--- src/rtl/seq_multiplier.sv ---
// Iterative shift-add multiplier: one (WIDTH+1)-bit adder reused over WIDTH cycles,
// start/busy/done handshake, optional two's-complement operands via sign-magnitude.
module seq_multiplier #(
    parameter int unsigned WIDTH  = 4,
    parameter int unsigned SIGNED = 0
) (
    input  logic                 clk,
    input  logic                 rst,
    input  logic                 start,
    input  logic [WIDTH-1:0]     A,
    input  logic [WIDTH-1:0]     B,
    output logic                 busy,
    output logic                 done,
    output logic [2*WIDTH-1:0]   Product
);

    localparam int unsigned CW = $clog2(WIDTH);
    localparam int unsigned PW = 2 * WIDTH;

    typedef enum logic {
        IDLE = 1'b0,
        RUN  = 1'b1
    } state_e;

    state_e             state_q;
    logic [WIDTH-1:0]   mcand_q;
    logic [WIDTH-1:0]   acc_q;
    logic [WIDTH-1:0]   mplier_q;
    logic [CW-1:0]      cnt_q;
    logic               sign_q;
    logic               busy_q;
    logic               done_q;
    logic [PW-1:0]      product_q;

    logic [WIDTH-1:0]   a_mag_d;
    logic [WIDTH-1:0]   b_mag_d;
    logic               sign_d;
    logic [WIDTH:0]     addend_d;
    logic [WIDTH:0]     sum_d;
    logic [WIDTH-1:0]   acc_d;
    logic [WIDTH-1:0]   mplier_d;
    logic [PW-1:0]      result_d;
    logic [PW-1:0]      product_d;
    logic               last_d;

    // Operand conditioning plus one shift-add step of the {carry, acc, multiplier} chain.
    always_comb begin
        a_mag_d   = A;
        b_mag_d   = B;
        sign_d    = 1'b0;
        if (SIGNED != 0) begin
            if (A[WIDTH-1]) a_mag_d = WIDTH'(-A);
            if (B[WIDTH-1]) b_mag_d = WIDTH'(-B);
            sign_d = A[WIDTH-1] ^ B[WIDTH-1];
        end
        addend_d  = mplier_q[0] ? {1'b0, mcand_q} : '0;
        sum_d     = {1'b0, acc_q} + addend_d;
        acc_d     = sum_d[WIDTH:1];
        mplier_d  = {sum_d[0], mplier_q[WIDTH-1:1]};
        result_d  = {acc_d, mplier_d};
        product_d = result_d;
        // Negating a zero result yields zero, so no special case is needed.
        if ((SIGNED != 0) && sign_q) product_d = PW'(-result_d);
        last_d    = (cnt_q == CW'(WIDTH - 1));
    end

    always_ff @(posedge clk) begin
        if (rst) begin
            state_q   <= IDLE;
            mcand_q   <= '0;
            acc_q     <= '0;
            mplier_q  <= '0;
            cnt_q     <= '0;
            sign_q    <= 1'b0;
            busy_q    <= 1'b0;
            done_q    <= 1'b0;
            product_q <= '0;
        end else begin
            done_q <= 1'b0;
            case (state_q)
                IDLE: begin
                    if (start) begin
                        mcand_q  <= a_mag_d;
                        mplier_q <= b_mag_d;
                        sign_q   <= sign_d;
                        acc_q    <= '0;
                        cnt_q    <= '0;
                        busy_q   <= 1'b1;
                        state_q  <= RUN;
                    end
                end
                RUN: begin
                    acc_q    <= acc_d;
                    mplier_q <= mplier_d;
                    cnt_q    <= cnt_q + CW'(1);
                    if (last_d) begin
                        product_q <= product_d;
                        done_q    <= 1'b1;
                        busy_q    <= 1'b0;
                        state_q   <= IDLE;
                    end
                end
                default: state_q <= IDLE;
            endcase
        end
    end

    assign busy    = busy_q;
    assign done    = done_q;
    assign Product = product_q;

endmodule
--- config.mk ---
export PLATFORM = ihp-sg13g2
export DESIGN_NAME = seq_multiplier
export DESIGN_NICKNAME = d
export VERILOG_FILES = /design/src/rtl/seq_multiplier.sv
export SDC_FILE = /design/constraint.sdc
export NUM_CORES = 1
export LEC_CHECK = 0
export ABC_AREA = 1
export ABC_CLOCK_PERIOD_IN_PS = 1100
export BUFFER_PORTS_ARGS = -buffer_cell sg13g2_buf_1
export CAP_MARGIN = 10
export CORE_AREA = 22 22 85 88
export DETAILED_ROUTE_END_ITERATION = 16
export DIE_AREA = 0 0 107 110
export GPL_ROUTABILITY_DRIVEN = 0
export PLACE_DENSITY = 0.79
export SETUP_SLACK_MARGIN = 0.3
export SLEW_MARGIN = 30
export SYNTH_ARGS = -nofsm -noshare
export SYNTH_HDL_FRONTEND = slang
export SYNTH_SLANG_ARGS = --single-unit
--- constraint.sdc ---
create_clock -name clk -period 1.1 [get_ports clk]
set_input_delay 0.165 -clock clk [delete_from_list [all_inputs] [get_ports clk]]
set_output_delay 0.165 -clock clk [all_outputs]
set_load 0.01 [all_outputs]
# == After elaboration in Yosys (flattened, before gate mapping) ==
# Index checks and enable logic that the tools add are counted.
# Widths: inputs -> output; s select.
# op_classes
div_mod_pow,0
eq_ne,3
n_bitwise,1
multipliers,0
n_reduce_logical,4
shifts,0
n_addsub,2
n_lt_le_gt_ge,0
muxes,14
# op_table
cell,n
$pmux 4 s2,2
$mux 4,3
$reduce_and 2->1,3
$add 4x4->5,1
$mux 1,5
$pmux 1 s2,2
$pmux 2 s2,1
$add 2x1->2 const B,1
$eq 2x2->1 const B,1
$mux 2,1
$ne 2x1->1 const B,1
$ne 2x2->1 const B,1
$reduce_or 2->1,1
$not 1->1,1
# totals
register_bits,25
latch_bits,0
n_memories,0
mem_bits_rw,0
wordCells,32
romBits,0
in_bits,11

# == Longest topological paths before layout ==
# Gate-level depths: netlist of the first run.
# depth
depth_word,3
mapped_depth,8
depth_no_buf,7

# == Worst setup path before layout of the first run ==
# No wires, ideal clock.
# synth_timing
kind,flip-flop to flip-flop
from,reg mplier_q[0]
to,reg acc_q[2]
setup_ps,126
required_time_ps,974
t_arrival_ps,815
stages_incl_launch_ff,8
path_slack_ps,159
path_buffers,1
cell_sequence,dfrbpq_1 -> buf_8 -> nand3_1 -> o21ai_1 -> nand2_2 -> nand3_1 -> nand3_1 -> a21oi_1
# synth_between
elab_chain_len,3
# synth_rtl
item,line_no,text
"start, declared",28,logic [WIDTH-1:0] mplier_q;
"start signal, assigned",84,mplier_q <= b_mag_d;
"start signal, assigned",94,mplier_q <= mplier_d;
$mux 4,56,"addend_d = mplier_q[0] ? {1'b0, mcand_q} : '0;"
$add 4x4->5,57,"sum_d = {1'b0, acc_q} + addend_d;"
$pmux 4 s2,80,case (state_q)
"end signal, assigned",71,acc_q <= '0;
"end signal, assigned",86,acc_q <= '0;
"end signal, assigned",93,acc_q <= acc_d;
"end, declared",27,logic [WIDTH-1:0] acc_q;
# Every way passes these cells.
# A chain may end at the register's enable or synchronous reset.

# == Worst setup path after layout of the first run ==
# Ends and elaborated chain as after synthesis.

==> impl_metrics.yaml, run 1 <==
run_status:
  status: "finished clean"
logic_synthesis:
  syn_avg_cell_area_um2: 16.13
  synth_cells: 130
  yosys_warnings: 1
  synth_cell_types: 22
  synth_seq_cells: 25
  syn_area_um2: 2097
  ys_seq_area_share_pct: 58.39
clock_network:
  cts_hold_buf: 0
  cts_tree: "done"
  clkTransAtPathRegs_ps: 80
  cts_htree_levels: 2
  clockBufferDepth: 2
  cts_root_buf: "buf_2"
  cts_made_buffers: 5
  clkLatencyLatePin_ps: 210
  clock-sinks: 25
timing:
  relSlewSlack_pct: 92.15
  whs_ps: 132.9
  finalHoldViolations: 0
  min_period_over_period_pct: 93.18
  max_freq_mhz: 975.6
  setup_tns_ps: 0
  period_minus_slack_ps: 1025
  final-setup-viol-count: 0
  tightest_slew_ps: 196.9
  clock_skew_ps: 9.833
  drv_fanout: 0
  rsz0062_at_grt: "yes"
  drv_slew: 0
die:
  io_pins: 21
  num_tap_cells: 0
  row_count: 17
  die-area_um2: 11770
  die_y_um: 110
  die_x_um: 107
  start_util_pct: 51.91
  coreArea_um2: 4041
grt:
  grt_pass1_vias: 997
  antenna_found_initial: 0
  grt_first_pass_wirelength_um: 5745
  grt_overflow_total: 0
  grt_max_degree: 9
  grt_usage_pct: 4.475
final_layout:
  drive_above_1_share_pct: 11.56
  nNetsFinal: 209
  diodes: 0
  synthToLayoutAreaGrowth_pct: 25.95
  finalNonFillerCells: 199
critical_path:
  slowest_delay_ps: 230
  cp-end-kind: "flop"
  crit_fanout: 5
  critPathArrivalTime_ps: 1120
  crit_buf_inv: 1
  path_class: "flop to flop"
  worst-path-stages: 8
  cp_data_required_time_ps: 1190
  critPathSlowestCell: "dfrbpq_2"
  crit_family: "simple AND/OR/NAND/NOR gates"
  crit_chain: "buf_2 -> nand3_1 -> nor2b_2 -> nand2_2 -> nand2_1 -> nand2_1 -> nand3_1 -> a21oi_1"
  reg2reg_depth: 8
  cp-start-kind: "flop"
min_path:
  whs_path_depth: 3
  hp-class: "primary input to flop"
placement:
  port_buffers: 20
  hpwl_um: 2731
  dpl.cell_count: 180
route:
  wl_per_cell_um: 17.97
  routed_wirelength_um: 3577
  drc_errors: 0
  vias_per_cell: 5.106
  postRouteAntennaNets: 0
  vias: 1016
  first_pass_iters: 4
  first_iter_violations: 46
pwr:
  powerDensity_nw_per_um2: 621.3
  p_leak_nw: 95.74
  ir_drop_mv: 6.219
flow_run:
  cap_violations: 0
## final cells by class
cell class                 instances  area (um^2)
clock buffer                       5        45.36
sequential                        25         1228
tie                               25        181.4
clock inverter                     3        16.33
timing repair buffer              40        312.1
multi-input combinational         82        753.0
fill                             218         1399
inverter                          19        105.2
## metal layers
layer / vias up / part of all wire [%] / routed length, um / track usage [%]
Metal1: 554 / - / - / -
Metal2: 431 / 58 / 2068 / 11.93
Metal3: 31 / 39 / 1392 / 6.465
Metal4: 0 / 3.3 / 117 / 0.1225
Metal5: - / 0 / 0 / 0
## stage by stage
step	utilization, %	area (um^2)	worst slack, ps	power, W
3_5_place_dp	60.44	2442	78.17	0.001356
2_1_floorplan	-	2272	174.6	0.001333
3_3_place_gp	60.44	2442	119.2	0.001354
4_1_cts	63.49	2566	130.9	0.001637
5_1_grt	65.38	2642	9.453	0.001687
6_report	65.38	2642	75.04	0.001641
## state kept, by name (all words and copies together), names as in the netlist
name,count
state_q,1
acc_q,4
busy,1
mplier_q,4
done,1
cnt_q,2
mcand_q,4
Product,8
## final timing paths
| check | startpoint | endpoint | slack [ps] |
|---|---|---|---|
| worst max-delay path | mplier_q[0] | acc_q[2] | 80 |
| worst min-delay path | A[3] | mcand_q[3] | 130 |
| worst max register to register | mplier_q[0] | acc_q[2] | 80 |
| worst min register to register | Product[2] | Product[2] | 310 |
## cells in the mapped netlist
master,instances,area (um^2)
dfrbpq_1,25,1225
nand2_1,23,166.9
inv_1,19,103.4
o21ai_1,14,127.0
a21oi_1,11,99.79
nand3_1,10,90.72
nor2_1,7,50.80
nor2b_1,4,36.29
a22oi_1,3,32.55
nor3_1,2,18.14
a221oi_1,1,14.52
and2_1,1,9.072
buf_1,1,7.258
buf_2,1,9.072
buf_8,1,23.59
nand2_2,1,10.89
nand2b_1,1,9.072
nor2_2,1,10.89
nor3_2,1,16.33
tiehi,1,7.258
xnor2_1,1,14.52
xor2_1,1,14.52
## layout by cell type, fill, tap and decap left out, drive strengths merged
master,synthesis,final
a21oi,11,11
a221oi,1,1
a22oi,3,3
and2,1,1
buf,3,45
dfrbpq,25,25
inv,19,22
nand2,24,24
nand2b,1,1
nand3,10,10
nor2,8,8
nor2b,4,4
nor3,3,3
o21ai,14,14
tiehi,1,25
xnor2,1,1
xor2,1,1
## cells by family after synthesis
kind of cell | synth area share (%)
AND/OR/NAND/NOR | 19.98
AO/OA/AOI/OAI | 13.06
XOR/XNOR | 1.384
flip-flops | 58.39
buffers and inverters | 6.834
other | 0.3460
## tightest hold or removal path: cells and delay by family
| family | cells | cell delay (ps) |
|---|---|---|
| buffers and inverters | 2 | 80 |
| AOI/OAI and AO/OA | 1 | 60 |
## where the power goes
part / internal [W] / switching, W / total, W
clock network: 0.0000997 / 0.000191 / 0.000291
registers: 0.00125 / 0.0000145 / 0.00126
logic: 0.0000340 / 0.0000534 / 0.0000874
total: 0.00138 / 0.000259 / 0.00164
## timing repair
action / in CTS / in global routing
gates resized for setup: 9 / 7
setup buffers: 4 / 7
pin swaps: 4 / 7
setup endpoints to repair: 19 / 21
Power figures use the tool's default switching activity.
==> inputs of run 2 (changes only) <==
BUFFER_PORTS_ARGS = -buffer_cell sg13g2_buf_2   (was -buffer_cell sg13g2_buf_1)
GPL_TIMING_DRIVEN = 0   (was not set)
==> run 2 against run 1 <==
Combinational power rose by 58%. Register-to-register slack got worse by 50 ps. Clock power rose by 4%. Critical path depth fell by 1. Critical path type unchanged. Largest cell class unchanged.
==> impl_metrics.yaml, run 2 (synthesis gave the netlist of run 1 again) <==
timing:
  setup_tns_ps: 0
  period_minus_slack_ps: 1079
  finalHoldViolations: 0
  relSlewSlack_pct: 92.48
  max_freq_mhz: 927.1
  fin_ws_ps: 21.37
  rsz0062_at_grt: "yes"
  min_period_over_period_pct: 98.06
  clock_skew_ps: 13.92
  final-setup-viol-count: 0
  drv_slew: 0
  tightest_slew_ps: 188.6
  drv_fanout: 0
pwr:
  ir_drop_mv: 4.903
  combPwrFrac_pct: 8.1
  powerDensity_nw_per_um2: 588.3
  p_seq_share_pct: 74.2
  netSwitchingPower_w: 0.0002833
  intPower_w: 0.001418
  clkPwrFrac_pct: 17.7
  p_leak_nw: 90.05
  swShare_pct: 16.65
route:
  routed_wirelength_um: 4237
  drc_errors: 0
  first_iter_violations: 66
  postRouteAntennaNets: 0
  first_pass_iters: 4
  wl_per_cell_um: 20.57
  vias: 1080
  vias_per_cell: 5.243
critical_path:
  cp-end-kind: "flop"
  crit_chain: "buf_8 -> buf_16 -> a21oi_2 -> o21ai_1 -> xor2_1 -> nand2_1 -> a21oi_1"
  critPathSlowestCell: "dfrbpq_2"
  critPathArrivalTime_ps: 1170
  crit_fanout: 6
  slowest_delay_ps: 210
  path_class: "flop to flop"
  cp_data_required_time_ps: 1190
  cp-start-kind: "flop"
die:
  die_x_um: 107
  die-area_um2: 11770
  row_count: 17
  num_tap_cells: 0
  start_util_pct: 51.91
  io_pins: 21
  coreArea_um2: 4041
  die_y_um: 110
clock_network:
  cts_hold_buf: 0
  cts_root_buf: "buf_2"
  clkLatencyLatePin_ps: 220
  cts_made_buffers: 5
  clock-sinks: 25
  cts_htree_levels: 2
  cts_tree: "done"
  clkTransAtPathRegs_ps: 70
  clockBufferDepth: 2
final_layout:
  drive_above_1_share_pct: 26.70
  diodes: 0
  synthToLayoutAreaGrowth_pct: 37.89
  layout_common_cells: "buf_2 (29), tiehi (25), dfrbpq_1 (22)"
  largest_reg_flops: 8
  nNetsFinal: 216
  final_common_cell: "buf_2"
run_status:
  status: "finished clean"
grt:
  grt_overflow_total: 0
  grt_pass1_vias: 1044
  antenna_found_initial: 0
  grt_max_degree: 9
  grt_usage_pct: 5.337
  grt_first_pass_wirelength_um: 6645
min_path:
  hp-class: "primary input to flop"
placement:
  dpl_worst_slack_ps: -50.48
  hpwl_um: 2802
  port_buffers: 20
flow_run:
  cap_violations: 0
[run 2: cell types whose count changed in the layout (fill, tap and decap cells not counted), sizes merged]
cell / change
buf: +7
[run 2: power by group through the flow]
stage                     registers [W]  logic [W]  clock network [W]
after floorplan                 0.00128  0.0000514                  0
after global placement          0.00128  0.0000771                  0
after detailed placement        0.00128  0.0000840                  0
after CTS                       0.00126   0.000125           0.000308
after global routing            0.00126   0.000150           0.000336
final                           0.00126   0.000138           0.000302
[run 2: worst paths after layout]
check	endpoint	start	cells past startpoint	slack (ps)
max reg2reg	acc_q[1]	mplier_q[0]	7	20
min reg2reg	Product[1]	Product[1]	2	300
min	mcand_q[1]	A[1]	3	120
max	acc_q[1]	mplier_q[0]	7	20
[run 2: final cells by class]
type / count / area [um^2]
Fill cell: 189 / 1149
Sequential cell: 25 / 1230
Multi-Input combinational cell: 82 / 763.9
Clock buffer: 5 / 45.36
Timing Repair Buffer: 44 / 495.3
Buffer: 3 / 54.43
Clock inverter: 3 / 16.33
Inverter: 19 / 105.2
Tie cell: 25 / 181.4
[run 2: layer usage]
layer / global-route usage, % / wire, um / vias to the layer above
Metal1: - / - / 573
Metal2: 14.83 / 2385 / 454
Metal3: 7.357 / 1602 / 47
Metal4: 0 / 226 / 6
Metal5: 0 / 22 / -
[run 2: metrics by stage]
| stage | util (%) | instances | hold WS (ps) | instance area [um^2] | power, W |
|---|---|---|---|---|---|
| 2_1_floorplan | - | 154 | 255.9 | 2272 | 0.001333 |
| 3_5_place_dp | 61.79 | 180 | 289.0 | 2497 | 0.001368 |
| 6_report | 71.58 | 206 | 116.0 | 2892 | 0.001702 |
| 4_1_cts | 69.74 | 200 | 103.3 | 2818 | 0.001692 |
| 5_1_grt | 71.58 | 206 | 105.0 | 2892 | 0.001747 |
| 3_3_place_gp | 60.71 | 174 | 285.8 | 2453 | 0.001359 |
[run 2: worst max-delay path, delay by kind of cell (launching register included)]
kind            cells  cell delay (ps)
compound gates      3              320
buf+inv             2              130
flops               1              210
simple gates        1               90
xor+xnor            1              200
[run 2: repair_timing]
item	4_1_cts	5_1_grt
setup endpoints to repair	23	23
pin swaps	9	9
endpoints found under the hold margin	0	0
setup buffers	12	6
gates resized for setup	25	9
==> inputs of run 3 (changes only) <==
REMOVE_ABC_BUFFERS = 1   (was not set)
==> run 3 against run 2 <==
Count of clock-buffer cells in the layout stayed put. Non-clock buffer count is 4 higher. First-iteration DRC count is 14% higher. Sequential share of layout area shrank 0.28 points. Combinational power decreased by 4%. Largest cell class unchanged.
==> impl_metrics.yaml, run 3 (synthesis gave the netlist of run 1 again) <==
pwr:
  powerDensity_nw_per_um2: 579.9
  power_w: 0.001691
  p_seq_share_pct: 74.6
  intPower_w: 0.001410
  swShare_pct: 16.59
  combPwrFrac_pct: 7.8
  p_leak_nw: 88.06
  clkPwrFrac_pct: 17.6
  ir_drop_mv: 10.14
  netSwitchingPower_w: 0.0002805
route:
  first_pass_iters: 4
  drc_errors: 0
  vias: 1077
  wl_per_cell_um: 19.89
  vias_per_cell: 5.129
  wl_metal2_um: 2374
  postRouteAntennaNets: 0
  first_iter_violations: 75
  wl_metal3_um: 1628
  wl_metal4_um: 174
  routed_wirelength_um: 4177
die:
  coreArea_um2: 4041
  die_y_um: 110
  die_x_um: 107
  die-area_um2: 11770
  io_pins: 21
  start_util_pct: 51.91
  row_count: 17
  num_tap_cells: 0
timing:
  drv_fanout: 0
  relSlewSlack_pct: 92.99
  finalHoldViolations: 0
  min_period_over_period_pct: 92.33
  period_minus_slack_ps: 1016
  rsz0062_at_grt: "yes"
  final-setup-viol-count: 0
  max_freq_mhz: 984.6
  drv_slew: 0
  clock_skew_ps: 10.43
  tightest_slew_ps: 175.7
grt:
  grt_use_metal3_pct: 7.389
  antenna_found_initial: 0
  grt_first_pass_wirelength_um: 6372
  gr-max-usage-layer: "Metal2"
  use_metal4_pct: 0
  grt_overflow_total: 0
  grt_max_degree: 9
  grt_pass1_vias: 1085
  grt_usage_pct: 4.987
  metal2_usage_pct: 13.19
critical_path:
  regToRegStartpoint: "mcand_q[0]"
  cp-end-kind: "flop"
  cp-startpoint: "mcand_q[0]"
  cp_data_required_time_ps: 1170
  cp-start-kind: "flop"
  critPathArrivalTime_ps: 1080
  crit_fanout: 3
  path_class: "flop to flop"
clock_network:
  cts_htree_levels: 2
  cts_tree: "done"
  clkLatencyLatePin_ps: 200
  clkTransAtPathRegs_ps: 70
  clock-sinks: 25
  cts_hold_buf: 0
  clockBufferDepth: 2
  cts_root_buf: "buf_2"
  cts_made_buffers: 5
final_layout:
  synthToLayoutAreaGrowth_pct: 39.01
  final_util_pct: 72.16
  layout_common_cells: "buf_2 (29), tiehi (25), dfrbpq_1 (21)"
  final_common_cell: "buf_2"
  diodes: 0
  largest_reg_flops: 8
  nNetsFinal: 220
  drive_above_1_share_pct: 30.95
flow_run:
  cap_violations: 0
min_path:
  hold_start: "A[1]"
  hp-class: "primary input to flop"
placement:
  port_buffers: 20
  hpwl_um: 2944
run_status:
  status: "finished clean"
==> run 3: layout make-up <==
cell class,count,area [um^2]
fillers,185,1125
flip-flops and latches,25,1232
tie cells,25,181.4
inverters,19,107.1
clock buffers,5,45.36
multi-input cells,82,805.6
clock inverters,3,16.33
repair buffers,51,528.0
==> run 3: stage by stage <==
step                std cells  TNS (ps)  hold WS (ps)  instance area (um^2)  setup WS, ps
detailed placement        179    -676.1         291.0                  2471        -93.77
global route              210         0         115.0                  2916         19.94
floorplan                 151         0         217.7                  2232         152.2
CTS                       199         0         123.9                  2740         146.0
global placement          171         0         286.5                  2413         38.89
finish                    210         0         135.3                  2916         84.33
==> run 3: timing repair <==
| action | 4_1_cts | 5_1_grt |
|---|---|---|
| setup buffers | 12 | 11 |
| endpoints found under the setup margin | 25 | 24 |
| hold endpoints to repair | 0 | 0 |
| pin swaps | 8 | 9 |
| gates resized for setup | 26 | 20 |
==> run 3: power groups by stage <==
| stage | Sequential, W | Clock (W) | Combinational [W] |
|---|---|---|---|
| 3_3_place_gp | 0.00129 | 0 | 0.0000646 |
| 6_report | 0.00126 | 0.000298 | 0.000132 |
| 4_1_cts | 0.00126 | 0.000302 | 0.000107 |
| 2_1_floorplan | 0.00129 | 0 | 0.0000390 |
| 5_1_grt | 0.00126 | 0.000327 | 0.000146 |
| 3_5_place_dp | 0.00128 | 0 | 0.0000823 |
==> run 3: final timing paths <==
path                              endpoint  slack, ps  cells after the start
worst min-delay path            mcand_q[1]        140                      3
worst max register to register    acc_q[2]         80                      6
worst max-delay path              acc_q[2]         80                      6
worst min register to register  Product[5]        310                      2
==> run 3: critical path, cell delays in order (launching register included) <==
cell      delay (ps)
dfrbpq_2         210
nand3_1          130
o21ai_1          200
nand2_2          110
nand3_1           70
nand3_1           90
a21oi_1           90
==> run 3: layer usage <==
layer,vias to the layer above,share of wire [%]
Metal5,-,0
Metal4,0,4.2
Metal3,35,39
Metal2,465,57
Metal1,577,-
